### src/rtl/cpu_run_ctrl.sv
// cpu_run_ctrl: run/stop sequencer for a CPU core.
// Holds the CPU in reset for RST_HOLD cycles after rst, then accepts
// HALT / RUN / STEP / RUN_N commands and gates cpu_ce accordingly.
// Every output is a flop whose next value is derived from the next state.
// Optional feature: define RUN_CTRL_WDOG_EN to bound free-running RUN to
// WDOG_LIMIT cycles and report the stop on wdog_flag.
module cpu_run_ctrl #(
  parameter int CNT_W      = 22,
  parameter int RST_HOLD   = 4,
  parameter int WDOG_LIMIT = 500
) (
  input  logic             inclk,
  input  logic             rst,
  input  logic             cmd_valid,
  output logic             cmd_ready,
  input  logic [1:0]       cmd_op,
  input  logic [CNT_W-1:0] cmd_cnt,
  input  logic             cpu_halt_req,
  output logic             cpu_ce,
  output logic             cpu_rstn,
  output logic             busy,
  output logic             done,
  output logic [CNT_W-1:0] cycles,
  output logic             wdog_flag
);

  typedef enum logic [1:0] {
    S_HOLD  = 2'd0,
    S_IDLE  = 2'd1,
    S_RUN   = 2'd2,
    S_COUNT = 2'd3
  } state_e;

  localparam logic [1:0] OP_HALT  = 2'b00;
  localparam logic [1:0] OP_RUN   = 2'b01;
  localparam logic [1:0] OP_STEP  = 2'b10;
  localparam logic [1:0] OP_RUN_N = 2'b11;

  localparam int HOLD_W = (RST_HOLD > 1) ? $clog2(RST_HOLD) : 1;
  localparam logic [HOLD_W-1:0] HOLD_LAST = HOLD_W'((RST_HOLD > 0) ? RST_HOLD - 1 : 0);

  state_e             state_q, state_d;
  logic [HOLD_W-1:0]  hold_q, hold_d;
  logic [CNT_W-1:0]   rem_q, rem_d;
  logic [CNT_W-1:0]   cycles_q, cycles_d;
  logic               cpu_ce_q, cpu_ce_d;
  logic               cpu_rstn_q, cpu_rstn_d;
  logic               cmd_ready_q, cmd_ready_d;
  logic               busy_q, busy_d;
  logic               done_q, done_d;
  logic               wdog_flag_q, wdog_flag_d;
  logic               accept;
  logic               wdog_expire;
  logic               stop;

  assign accept = cmd_valid & cmd_ready_q;

  // Any single stop source, or several together, collapses into one stop.
  assign stop = (accept && (cmd_op == OP_HALT)) || cpu_halt_req ||
                ((state_q == S_COUNT) && (rem_q == CNT_W'(1))) || wdog_expire;

`ifdef RUN_CTRL_WDOG_EN
  localparam int WD_W = $clog2(WDOG_LIMIT + 1);
  logic [WD_W-1:0] wdog_cnt_q, wdog_cnt_d;

  assign wdog_expire = (state_q == S_RUN) && (wdog_cnt_q == WD_W'(WDOG_LIMIT - 1));
  assign wdog_cnt_d  = (state_q == S_RUN) ? wdog_cnt_q + WD_W'(1) : '0;

  // Flag is set by an expiry and cleared by the next accepted command.
  always_comb begin
    wdog_flag_d = wdog_flag_q;
    if (wdog_expire)  wdog_flag_d = 1'b1;
    else if (accept)  wdog_flag_d = 1'b0;
  end

  // Consecutive-RUN-cycle counter; restarts at zero every time RUN is entered.
  always_ff @(posedge inclk or posedge rst) begin
    if (rst) wdog_cnt_q <= '0;
    else     wdog_cnt_q <= wdog_cnt_d;
  end
`else
  // Watchdog not built in: RUN is unbounded and the flag never rises.
  assign wdog_expire = (WDOG_LIMIT < 0);
  assign wdog_flag_d = 1'b0;
`endif

  // Next-state logic for the run sequencer.
  always_comb begin
    state_d = state_q;
    hold_d  = hold_q;
    rem_d   = rem_q;
    done_d  = 1'b0;
    case (state_q)
      S_HOLD: begin
        if (hold_q == HOLD_LAST) state_d = S_IDLE;
        else                     hold_d  = hold_q + HOLD_W'(1);
      end
      S_IDLE: begin
        if (accept) begin
          case (cmd_op)
            OP_HALT: done_d = 1'b1;
            OP_RUN:  state_d = S_RUN;
            OP_STEP: begin
              state_d = S_COUNT;
              rem_d   = CNT_W'(1);
            end
            OP_RUN_N: begin
              if (cmd_cnt == '0) begin
                done_d = 1'b1;
              end else begin
                state_d = S_COUNT;
                rem_d   = cmd_cnt;
              end
            end
            default: state_d = state_q;
          endcase
        end
      end
      S_RUN, S_COUNT: begin
        if (state_q == S_COUNT) rem_d = rem_q - CNT_W'(1);
        if (stop) begin
          state_d = S_IDLE;
          done_d  = 1'b1;
        end
      end
      default: state_d = S_HOLD;
    endcase
  end

  // Registered outputs follow the state being entered.
  always_comb begin
    cpu_ce_d    = (state_d == S_RUN) || (state_d == S_COUNT);
    cpu_rstn_d  = (state_d != S_HOLD);
    cmd_ready_d = (state_d != S_HOLD);
    busy_d      = (state_d != S_IDLE);
    cycles_d    = cycles_q;
    if (cpu_ce_q) cycles_d = cycles_q + CNT_W'(1);
  end

  // Control and output registers, all forced by the asynchronous reset.
  always_ff @(posedge inclk or posedge rst) begin
    if (rst) begin
      state_q     <= S_HOLD;
      hold_q      <= '0;
      cpu_ce_q    <= 1'b0;
      cpu_rstn_q  <= 1'b0;
      cmd_ready_q <= 1'b0;
      busy_q      <= 1'b1;
      done_q      <= 1'b0;
      cycles_q    <= '0;
      wdog_flag_q <= 1'b0;
    end else begin
      state_q     <= state_d;
      hold_q      <= hold_d;
      cpu_ce_q    <= cpu_ce_d;
      cpu_rstn_q  <= cpu_rstn_d;
      cmd_ready_q <= cmd_ready_d;
      busy_q      <= busy_d;
      done_q      <= done_d;
      cycles_q    <= cycles_d;
      wdog_flag_q <= wdog_flag_d;
    end
  end

  // Remaining-cycle count is only read in COUNT, which always loads it first.
  always_ff @(posedge inclk) begin
    rem_q <= rem_d;
  end

  assign cpu_ce    = cpu_ce_q;
  assign cpu_rstn  = cpu_rstn_q;
  assign cmd_ready = cmd_ready_q;
  assign busy      = busy_q;
  assign done      = done_q;
  assign cycles    = cycles_q;
  assign wdog_flag = wdog_flag_q;

endmodule
### config.mk
export PLATFORM = ihp-sg13g2
export DESIGN_NAME = cpu_run_ctrl
export DESIGN_NICKNAME = d
export VERILOG_FILES = /design/src/rtl/cpu_run_ctrl.sv
export SDC_FILE = /design/constraint.sdc
export NUM_CORES = 1
export LEC_CHECK = 0
export BUFFER_PORTS_ARGS = -buffer_cell sg13g2_buf_2
export CAP_MARGIN = 5
export CORE_MARGIN = 20
export CORE_UTILIZATION = 41
export DETAILED_ROUTE_END_ITERATION = 7
export PLACE_DENSITY = 0.64
export SYNTH_ARGS = -nofsm -noshare
export SYNTH_HDL_FRONTEND = slang
export SYNTH_SLANG_ARGS = --single-unit
### constraint.sdc
create_clock -name inclk -period 1.6 [get_ports inclk]
set_input_delay 0.32 -clock inclk [delete_from_list [all_inputs] [get_ports inclk]]
set_output_delay 0.32 -clock inclk [all_outputs]
set_load 0.02 [all_outputs]
[After elaboration in Yosys (flattened, before gate mapping)]
Index checks and enable logic that the tools add are counted.
Storage, ports and cells
  flip-flop bits (word level): 52
  latch bits: 0
  input port bits: 28
  memory bits (writable): 0
  logic and storage cells: 57
  memory bits (read-only): 0
  output and inout bits: 28
  memories: 0
Cells by class
  reductions and logical operators: 13
  divide/modulo/power cells: 0
  $mul: 0
  magnitude comparators: 0
  eq/ne operators: 15
  bitwise operators: 2
  muxes and demuxes: 16
  shift-type cells: 0
  add/sub/neg operators: 3
Operators by type and width (count)
  one-hot mux 22 bit (2 select lines): 2
  two-way mux 22 bit: 3
  adder 22 x 1 -> 22 bit, second input constant: 1
  equality test 22 x 1 -> 1 bit, second input constant: 1
  logical NOT 22 bit: 1
  subtractor 22 x 1 -> 22 bit, second input constant: 1
  equality test 2 bit, second input constant: 7
  one-hot mux 2 bit (3 select lines): 2
  two-way mux 2 bit: 4
  AND reduction 5 bit: 1
  equality test 2 x 1 -> 1 bit, second input constant: 2
  logical NOT 2 bit: 2
  inequality test 2 bit, second input constant: 2
  one-hot mux 1 bit (2 select lines): 2
  nonzero test 2 bit: 2
  logical OR 1 bit: 3
  two-way mux 1 bit: 3
  inequality test 3 x 2 -> 1 bit, second input constant: 1
  inequality test 3 bit, second input constant: 1
  adder 2 x 1 -> 2 bit, second input constant: 1
  logical AND 1 bit: 2
  inequality test 2 x 1 -> 1 bit, second input constant: 1
  AND reduction 2 bit: 1
  OR reduction 2 bit: 1
  other kinds (2): 2

[Logic depth before layout (Yosys ltp)]
Gate-level depths: netlist of run 1.
  depth after elaboration: 8
  mapped depth: 8

[Least setup slack after synthesis of run 1]
Ideal clock, no wire load.
  path kind: reg2reg
  start point: reg cycles_q[1], in the netlist cycles[1]
  end point: reg cycles_q[21], in the netlist cycles[21]
  path slack: 263 ps
  data arrival time: 1212 ps
  library setup time: 124 ps
  stages on the path, launching flop included: 7
  path through: dfrbpq_1 nand4_1 nor4_2 and4_1 buf_8 nand4_1 xnor2_1
On the way
  word-level cells in the longest chain between the ends: 1
RTL lines
  start, declared: line 45  | logic [CNT_W-1:0] cycles_q, cycles_d;
  start signal, assigned: line 160  | cycles_q <= cycles_d;
  adder 22 x 1 -> 22 bit: line 137  | if (cpu_ce_q) cycles_d = cycles_q + CNT_W'(1);
Every way passes these cells.
A chain may end at the register's enable or synchronous reset.

[Worst setup path after layout of run 1]
  start point: reg rem_q[2]
  end point: reg rem_q[12]
On the way
  word-level cells in the longest chain between the ends: 3
RTL lines
  start, declared: line 44  | logic [CNT_W-1:0] rem_q, rem_d;
  start signal, assigned: line 167  | rem_q <= rem_d;
  subtractor 22 x 1 -> 22 bit: line 120  | if (state_q == S_COUNT) rem_d = rem_q - CNT_W'(1);
  two-way mux 22 bit: line 120
  one-hot mux 22 bit (2 select lines): line 93  | case (state_q)
Every way passes these cells. The select of a mux whose other input is x is not followed.

==> flow_summary.json, run 1 <==
{
  "start_util": 0.433,
  "setup_violations": 0,
  "drtPass1Iterations": 4,
  "drt_iter0_drc": 120,
  "antenna_cells": 0,
  "leakagePower_nw": 381,
  "rsz0062_at_grt": "no",
  "outcome": "finished, final reports clean",
  "intPower_mw": 2.98,
  "regArea_um2": 2500,
  "hpwl_um": 8350,
  "pwr-share-comb": 0.315,
  "cts_sinks": 51,
  "grt_first_pass_wirelength_um": 16400,
  "yosys.area.top_type": "dfrbpq_1",
  "timing.slew.headroom": 0.894,
  "drv_fanout": 0,
  "fin_setup_tns_ns": 0,
  "dieArea_um2": 23000,
  "vias": 2544,
  "cts_tree": "built",
  "clkPwrFrac": 0.115,
  "gp_congestion": 0.543,
  "fillers": 711,
  "ys_ff_latch": 51,
  "antenna_found_initial": 0,
  "num_io_pins": 56,
  "fin_nets": 443,
  "worst_pin_slew_ns": 0.265,
  "p_sw_mw": 1.33,
  "htreeDepth": 3,
  "well_tap_count": 0,
  "grt_pass1_vias": 2596,
  "routed_via_density": 6.09,
  "grt_max_degree": 9,
  "switching_share": 0.309,
  "fin_crit_sh": 0.891,
  "synth.avg_cell_area_um2": 16.3,
  "max_freq_mhz": 702,
  "synthTopCellsByArea": "dfrbpq_1 (49%), xnor2_1 (5.1%), nand2_1 (3.7%)",
  "seqPwrFrac": 0.570,
  "holdBufCountCts": 0,
  "cts_buffers": 9,
  "cts_buffer_depth": 2,
  "synth_top_area_frac": 0.490,
  "clk_pin_slew_ns": 0.05,
  "max_cap_violations": 0,
  "wire_per_inst_um": 25.2,
  "drc": 0,
  "postCtsSetupBuffers": 0,
  "drive_gt1_frac": 0.160,
  "fin_crit_ns": 1.42,
  "total_power_mw": 4.31,
  "rows": 28,
  "crit_arrival_ns": 1.54,
  "io_buffers": 54,
  "die_w_um": 152,
  "grt_util_all_layers": 0.0622,
  "grt-ovfl-total": 0,
  "synth-seq-area-share": 0.490,
  "synth_top_flop_cell": "dfrbpq_1",
  "multi_input_area_um2": 2370,
  "cts_repair_resize_count": 0,
  "end_kind": "flip-flop",
  "netlist_area_um2": 5100,
  "postSynthCellCount": 313,
  "worst_ir_drop_vdd_mv": 8.26,
  "setup.worst_path.class": "reg2reg",
  "drv_slew": 0,
  "final_hold_viol_count": 0,
  "ctsRootBufferMaster": "buf_4",
  "power_density_nw_per_um2": 719,
  "antenna_left": 0,
  "drt_wl_total_um": 10600,
  "finClkSkew_ns": 0.00675,
  "dp_cells": 404,
  "clock_latency_ns": 0.23,
  "path_max_fanout": 8,
  "coreArea_um2": 11800,
  "area_delta_synth_final_pct": 17.7,
  "critPathLaunchType": "flip-flop",
  "hp-class": "in2reg",
  "synth_cell_types": 32,
  "chipHeight_um": 152,
  "final-instance-count-excl-fill": 418,
  "yosysWarnings": 1,
  "worstPathRequired_ns": 1.72,
  "hold_slack_ns": 0.255
}
-- critical path, stage by stage (launching register included) --
cell and delay (ns):
dfrbpq_1 0.24, or4_1 0.30, nor3_1 0.21, buf_1 0.20
buf_1 0.12, a21oi_1 0.07, o21ai_1 0.09, nand2_1 0.06
-- final timing paths --
kind | startpoint | to | slack, ns | depth (start not counted)
hold / removal | cmd_cnt[13] | rem_q[13] | 0.26 | 3
hold reg to reg | hold_q[1] | hold_q[1] | 0.29 | 1
setup / recovery | rem_q[2] | rem_q[12] | 0.18 | 7
setup reg to reg | rem_q[2] | rem_q[12] | 0.18 | 7
max in group asynchronous | rst | cycles[0] | 0.94 | 3
min in group asynchronous | rst | cycles[12] | 0.40 | 2
-- routing by layer --
layer / global-route usage / wire (um)
Metal4: 0 / 256
Metal2: 0.145 / 5240
Metal3: 0.108 / 5050
Metal5: 0 / 0
-- cells in the mapped netlist, drive strengths merged, types with 5 or more instances --
cell type and n:
nor2 18, and2 10, xnor2 18, nand4 15
and3 7, buf 14, or4 6, inv 18
xor2 5, nand2 26, nand3 20, a22oi 12
o21ai 19, a21oi 21, dfrbpq 51, nor3 10
nor4 10, nand3b 6
-- power groups by stage --
| stage | sequential, mW | clock [mW] | combinational, mW |
|---|---|---|---|
| after global routing | 2.50 | 0.566 | 1.50 |
| after floorplan | 2.47 | 0 | 0.892 |
| after CTS | 2.46 | 0.521 | 1.35 |
| final | 2.46 | 0.498 | 1.36 |
| after detailed placement | 2.48 | 0 | 1.35 |
| after global placement | 2.48 | 0 | 1.34 |
-- through the flow --
stage                     area, um^2  utilization  setup WS (ns)
final                           6000        0.509          0.175
after global routing            6000        0.509         0.0726
after CTS                       6000        0.509          0.185
after detailed placement        5850        0.496         0.0514
after global placement          5850        0.496         0.0871
after floorplan                 5250            -          0.263
-- cell families after synthesis --
kind of cell,Yosys count,share of synthesized area
flip-flops,51,0.490
buffers and inverters,32,0.0434
AND/OR/NAND/NOR,145,0.278
multiplexers,2,0.00711
other,2,0.00285
AO/OA/AOI/OAI,58,0.113
XOR/XNOR,23,0.0654
-- area by class of cell --
| type | count | share of cell area |
|---|---|---|
| clock buffer | 9 | 0.0218 |
| tie | 23 | 0.0278 |
| inverter | 18 | 0.0163 |
| clock inverter | 5 | 0.00453 |
| multi-input combinational | 228 | 0.394 |
| sequential | 51 | 0.416 |
| timing repair buffer | 84 | 0.119 |
-- cells in the final DEF (no fill, tap or decap), types with 8 or more instances in the layout --
cell type	Yosys	layout
buf_2	3	54
dfrbpq_1	51	51
buf_1	10	29
nand2_1	26	26
inv_1	18	23
tiehi	1	22
nand3_1	20	20
a21oi_1	20	20
o21ai_1	19	19
nor2_1	18	18
xnor2_1	18	18
nand4_1	15	15
a22oi_1	12	12
and2_1	10	10
nor3_1	10	10
buf_4	0	10
nor4_1	8	8
-- state kept, by name, indices dropped and copies added (netlist names) --
name,count
cycles,22
cmd_ready,1
state_q,1
rem_q,22
hold_q,2
cpu_ce,1
done,1
busy,1
Note: power is estimated with default switching activity, not from simulation.
==> inputs of run 2 (changes only) <==
ABC_AREA = 1   (was unset)
PLACE_DENSITY = 0.65   (was 0.64)
==> run 2 against run 1 <==
  * Clock skew shrank 0.0016 ns
  * Maximum frequency shrank 1.6%
  * Core utilization shrank 0.50 points
  * Sequential power is essentially flat
  * Non-clock buffer count shrank 2
  * Critical endpoint is now cycles[21]
  * Highest routed layer unchanged
==> flow_summary.json, run 2 <==
{
  "final-instance-count-excl-fill": 442,
  "total_power_mw": 4.22,
  "fin_crit_sh": 0.905,
  "finClkSkew_ns": 0.00510,
  "synth_cell_types": 24,
  "antenna_left": 0,
  "r2r-start": "cpu_ce",
  "clock_latency_ns": 0.23,
  "holdPathStages": 1,
  "drc": 0,
  "use_metal2": 0.149,
  "grt_max_degree": 9,
  "yosysWarnings": 1,
  "antenna_found_initial": 0,
  "metal3_usage": 0.0928,
  "start_util": 0.424,
  "holdPathEnd": "cycles[9]",
  "worst_ir_drop_vdd_mv": 6.22,
  "hpwl_um": 7500,
  "setup.worst_path.class": "reg2reg",
  "fin_crit_ns": 1.45,
  "synth.avg_cell_area_um2": 14.6,
  "cts_sinks": 51,
  "hp-class": "reg2reg",
  "wl_metal4_um": 137,
  "power_density_nw_per_um2": 725,
  "synth_top_flop_cell": "dfrbpq_1",
  "crit_arrival_ns": 1.55,
  "max_cap_violations": 0,
  "critPathLaunchType": "flip-flop",
  "busiest_layer": "Metal2",
  "drt_iter0_drc": 124,
  "gp_congestion": 0.506,
  "layout_common_cells": "buf_2 (54), inv_1 (51), dfrbpq_1 (51), nand2_1 (47), nor2_1 (43)",
  "routed_via_density": 5.40,
  "post-synth-top-count-cell": "dfrbpq_1",
  "route.metal3.wl_um": 4150,
  "critPathTopFamily": "simple AND/OR/NAND/NOR gates",
  "timing.final.ws_setup_ns": 0.152,
  "worstRegToRegCells": 7,
  "fin_setup_tns_ns": 0,
  "hold_slack_ns": 0.298,
  "coreArea_um2": 11500,
  "grt_first_pass_wirelength_um": 14800,
  "final_hold_viol_count": 0,
  "cp.depth": 7,
  "worstPathRequired_ns": 1.70,
  "r2r_end": "cycles[21]",
  "cts_buffers": 9,
  "rows": 28,
  "ctsRootBufferMaster": "buf_4",
  "chipHeight_um": 149,
  "max_freq_mhz": 691,
  "postSynthCellCount": 335,
  "worst_pin_slew_ns": 0.227,
  "drt_wl_total_um": 9310,
  "htreeDepth": 3,
  "yosys-top-cells-count": "dfrbpq_1 (51), nand2_1 (48), inv_1 (46), nor2_1 (43), a21oi_1 (28)",
  "clk_pin_slew_ns": 0.05,
  "path_max_fanout": 6,
  "vias": 2388,
  "fin_nets": 467,
  "drv_fanout": 0,
  "drtPass1Iterations": 4,
  "drive_gt1_frac": 0.154,
  "grt_pass1_vias": 2476,
  "min_from": "cycles[9]",
  "synth_top_area_frac": 0.511,
  "layout_commonest_cell": "buf_2",
  "drv_slew": 0,
  "metal2_length_um": 5030,
  "wire_per_inst_um": 21.1,
  "netlist_area_um2": 4890,
  "well_tap_count": 0,
  "holdBufCountCts": 0,
  "cts_buffer_depth": 2,
  "yosys.area.top_type": "dfrbpq_1",
  "cp.buffers_inverters": 0,
  "synthTopCellsByArea": "dfrbpq_1 (51%), nand2_1 (7.1%), nor2_1 (6.4%)",
  "end_kind": "flip-flop",
  "dieArea_um2": 22300,
  "crit_slowest_cell": "dfrbpq_1",
  "crit_path_max_incr_delay_ns": 0.24,
  "setup_violations": 0,
  "grt_util_all_layers": 0.0589,
  "antenna_cells": 0,
  "cts_tree": "built",
  "grt-ovfl-total": 0,
  "num_io_pins": 56,
  "synth-seq-area-share": 0.511,
  "dp_cells": 427,
  "leakagePower_nw": 377,
  "ys_ff_latch": 51,
  "use_metal4": 0,
  "pre_cts_ws_ns": -0.0291,
  "r2r_setup_slack_ns": 0.15,
  "io_buffers": 54,
  "rsz0062_at_grt": "no",
  "outcome": "finished, final reports clean",
  "timing.slew.headroom": 0.910,
  "die_w_um": 149,
  "path_cells": "nand3_1 > nor2_2 > nand4_1 > nor3_2 > nand4_1 > nor3_2 > xnor2_1",
  "area_delta_synth_final_pct": 19.0
}
[run 2: cell count changes after synthesis, sizes merged, moves of 6 or more]
cell   delta
o21ai     +8
nand2    +22
nor2b     +7
and3      -6
inv      +28
and2      -8
nand4    -12
xnor2     -7
or4       -6
a21oi     +7
nor2     +26
[run 2: where the power goes]
group | internal (mW) | switching [mW]
registers | 2.28 | 0.191
clock network | 0.217 | 0.279
logic | 0.474 | 0.777
[run 2: stage by stage]
step	utilization	area [um^2]
final	0.504	5820
after global routing	0.504	5820
after CTS	0.503	5800
after detailed placement	0.489	5640
after global placement	0.489	5640
after floorplan	-	5040
[run 2: final cells by class]
type                       instances  area (um^2)
tie                               23          167
sequential                        51         2500
inverter                          46          250
clock buffer                       9          131
clock inverter                     5         27.2
multi-input combinational        226         2050
timing repair buffer              82          693
fill                             698         5720
[run 2: metal layers]
| layer | share of wire | vias to the layer above |
|---|---|---|
| Metal1 | - | 1313 |
| Metal2 | 0.54 | 1042 |
| Metal3 | 0.45 | 33 |
| Metal4 | 0.015 | 0 |
| Metal5 | 0 | - |
[run 2: cells by family (layout without fill, tap and decap cells)]
logic type,after synthesis,after routing,share of synthesized area
AO/OA/AOI/OAI,69,69,0.133
AND/OR/NAND/NOR,141,141,0.236
XOR/XNOR,16,16,0.0475
buffers and inverters,56,142,0.0694
flip-flops,51,51,0.511
other,2,23,0.00297
[run 2: worst max-delay path by stage]
stage	startpoint	to
6_report	cpu_ce	cycles[21]
5_1_grt	cpu_ce	cycles[21]
4_1_cts	cpu_ce	cycles[21]
3_5_place_dp	cmd_cnt[12]	rem_q[11]
3_3_place_gp	cmd_cnt[12]	rem_q[10]
2_1_floorplan	cpu_ce	cycles[21]
[run 2: what timing repair did]
action,4_1_cts,5_1_grt
setup buffers,0,1
gates resized for setup,0,2
endpoints found under the setup margin,0,4
==> inputs of run 3 (changes only) <==
==> constraint.sdc (replaced) <==
create_clock -name inclk -period 1.6 [get_ports inclk]
set_input_delay 0.32 -clock inclk [delete_from_list [all_inputs] [get_ports inclk]]
set_output_delay 0.32 -clock inclk [all_outputs]
set_load 0.1 [all_outputs]
==> run 3 against run 2 <==
  * Power rose by 9.8%
  * Maximum frequency is 0.58% higher
  * Flip-flop and latch count unchanged
  * Combinational power increased by 33%
  * Global-route usage hardly changed
  * Clock skew rose by 0.0017 ns
  * Clock power about the same
  * Register-to-register slack barely moved
  * Critical endpoint is now cycles[10]
  * Die area stayed put
  * Non-clock buffer count increased by 7
  * Sequential share of layout area decreased by 0.58 points
==> flow_summary.json, run 3 (synthesis gave the netlist of run 2 again) <==
{
  "layout_commonest_cell": "buf_2",
  "drv_fanout": 0,
  "coreArea_um2": 11500,
  "worst_ir_drop_vdd_mv": 8.93,
  "cp-startpoint": "cycles[0]",
  "cp.buffers_inverters": 6,
  "crit_path_max_incr_delay_ns": 0.21,
  "power_density_nw_per_um2": 783,
  "metal2_length_um": 4940,
  "htreeDepth": 3,
  "grt_max_degree": 9,
  "leakagePower_nw": 373,
  "drv_slew": 0,
  "area_delta_synth_final_pct": 20.9,
  "rsz0062_at_grt": "no",
  "fin_nets": 474,
  "drive_gt1_frac": 0.174,
  "worst_pin_slew_ns": 0.302,
  "io_buffers": 54,
  "fillers": 701,
  "crit_slowest_cell": "dfrbpq_2",
  "max_freq_mhz": 695,
  "grt-ovfl-total": 0,
  "worstRegToRegCells": 11,
  "hp-class": "reg2reg",
  "intPower_mw": 3.01,
  "cts_buffer_depth": 2,
  "path_cells": "nand3_1 > nor2_2 > nand4_1 > buf_1 > buf_1 > buf_1 > buf_1 > buf_1 > buf_1 > nor2_2 > xor2_1",
  "dieArea_um2": 22300,
  "clk_pin_slew_ns": 0.05,
  "crit_arrival_ns": 1.55,
  "route.metal3.wl_um": 4270,
  "regArea_um2": 2500,
  "final_hold_viol_count": 0,
  "vias": 2433,
  "pwr-share-comb": 0.359,
  "setup.worst_path.class": "reg2reg",
  "fin_crit_ns": 1.44,
  "r2r_setup_slack_ns": 0.16,
  "cp.depth": 11,
  "setup_violations": 0,
  "well_tap_count": 0,
  "grt_first_pass_wirelength_um": 14700,
  "max_cap_violations": 0,
  "antenna_cells": 0,
  "hpwl_um": 7450,
  "critPathTopFamily": "simple AND/OR/NAND/NOR gates",
  "grt_util_all_layers": 0.0587,
  "multi_input_area_um2": 2050,
  "cts_sinks": 51,
  "finClkSkew_ns": 0.00676,
  "end_kind": "flip-flop",
  "timing.slew.headroom": 0.880,
  "chipHeight_um": 149,
  "drc": 0,
  "routed_via_density": 5.42,
  "clkPwrFrac": 0.108,
  "total_power_mw": 4.63,
  "worstPathRequired_ns": 1.71,
  "drt_iter0_drc": 83,
  "outcome": "finished, final reports clean",
  "clock_latency_ns": 0.24,
  "critPathLaunchType": "flip-flop",
  "p_sw_mw": 1.62,
  "holdBufCountCts": 0,
  "rows": 28,
  "gp_congestion": 0.507,
  "finish.utilization": 0.512,
  "cts_buffers": 9,
  "path_max_fanout": 5,
  "seqPwrFrac": 0.533,
  "wl_metal4_um": 149,
  "layout_common_cells": "buf_2 (58), inv_1 (51), dfrbpq_1 (48), nand2_1 (47), nor2_1 (41)",
  "antenna_left": 0,
  "antenna_found_initial": 0,
  "grt_pass1_vias": 2493,
  "drtPass1Iterations": 4,
  "drt_wl_total_um": 9360,
  "cp_common_cell": "buf_1",
  "cts_tree": "built",
  "start_util": 0.424,
  "r2r_end": "cycles[10]",
  "r2r-start": "cycles[0]",
  "wire_per_inst_um": 20.8,
  "ctsRootBufferMaster": "buf_4",
  "fin_crit_sh": 0.900,
  "critPathCapture": "cycles[10]",
  "switching_share": 0.349,
  "num_io_pins": 56,
  "die_w_um": 149
}
[run 3: how the worst min path moves through the flow]
stage / depth (start not counted) / slack (ns) / endpoint / from
6_report: 1 / 0.29 / hold_q[1] / hold_q[1]
5_1_grt: 3 / 0.28 / rem_q[13] / cmd_cnt[13]
4_1_cts: 3 / 0.29 / rem_q[13] / cmd_cnt[13]
3_5_place_dp: 1 / 0.28 / hold_q[1] / hold_q[1]
3_3_place_gp: 1 / 0.28 / cycles[0] / cycles[0]
2_1_floorplan: 1 / 0.26 / hold_q[1] / hold_q[1]
[run 3: timing repair]
| action | CTS | global route |
|---|---|---|
| setup buffers | 0 | 11 |
| gates resized for setup | 0 | 4 |
| setup endpoints to repair | 0 | 6 |
[run 3: per-stage QoR]
step                      setup TNS [ns]  area (um^2)  hold WS [ns]  worst slack, ns  cells
final                                  0         5910         0.289            0.160    449
after global routing                   0         5910         0.285           0.0126    449
after CTS                              0         5820         0.288            0.110    438
after detailed placement               0         5660         0.277          0.00894    424
after global placement                 0         5660         0.277           0.0287    424
after floorplan                   -0.282         5050         0.263           -0.123    356
[run 3: cell type report]
type	instances	area share
Sequential cell	51	0.424
Multi-Input combinational cell	226	0.346
Inverter	46	0.0424
Clock buffer	9	0.0221
Timing Repair Buffer	89	0.133
Clock inverter	5	0.00461
Tie cell	23	0.0282
[run 3: worst reg2reg max path, delay by kind of cell (launching register included)]
| family | cells | stage delay (ns) |
|---|---|---|
| xor gates and xnor gates | 1 | 0.12 |
| buffers and inverters | 6 | 0.46 |
| DFF | 1 | 0.21 |
| and+or+nand+nor | 4 | 0.53 |
[run 3: routing by layer]
layer / track usage / share of wire
Metal5: 0 / 0
Metal4: 0 / 0.016
Metal3: 0.0960 / 0.46
Metal2: 0.145 / 0.53
[run 3: power by group through the flow]
stage,Sequential (mW),Combinational [mW],Clock (mW)
floorplan,2.81,0.889,0
global placement,2.49,1.63,0
detailed placement,2.50,1.65,0
CTS,2.47,1.66,0.519
global route,2.50,1.83,0.559
finish,2.47,1.66,0.498
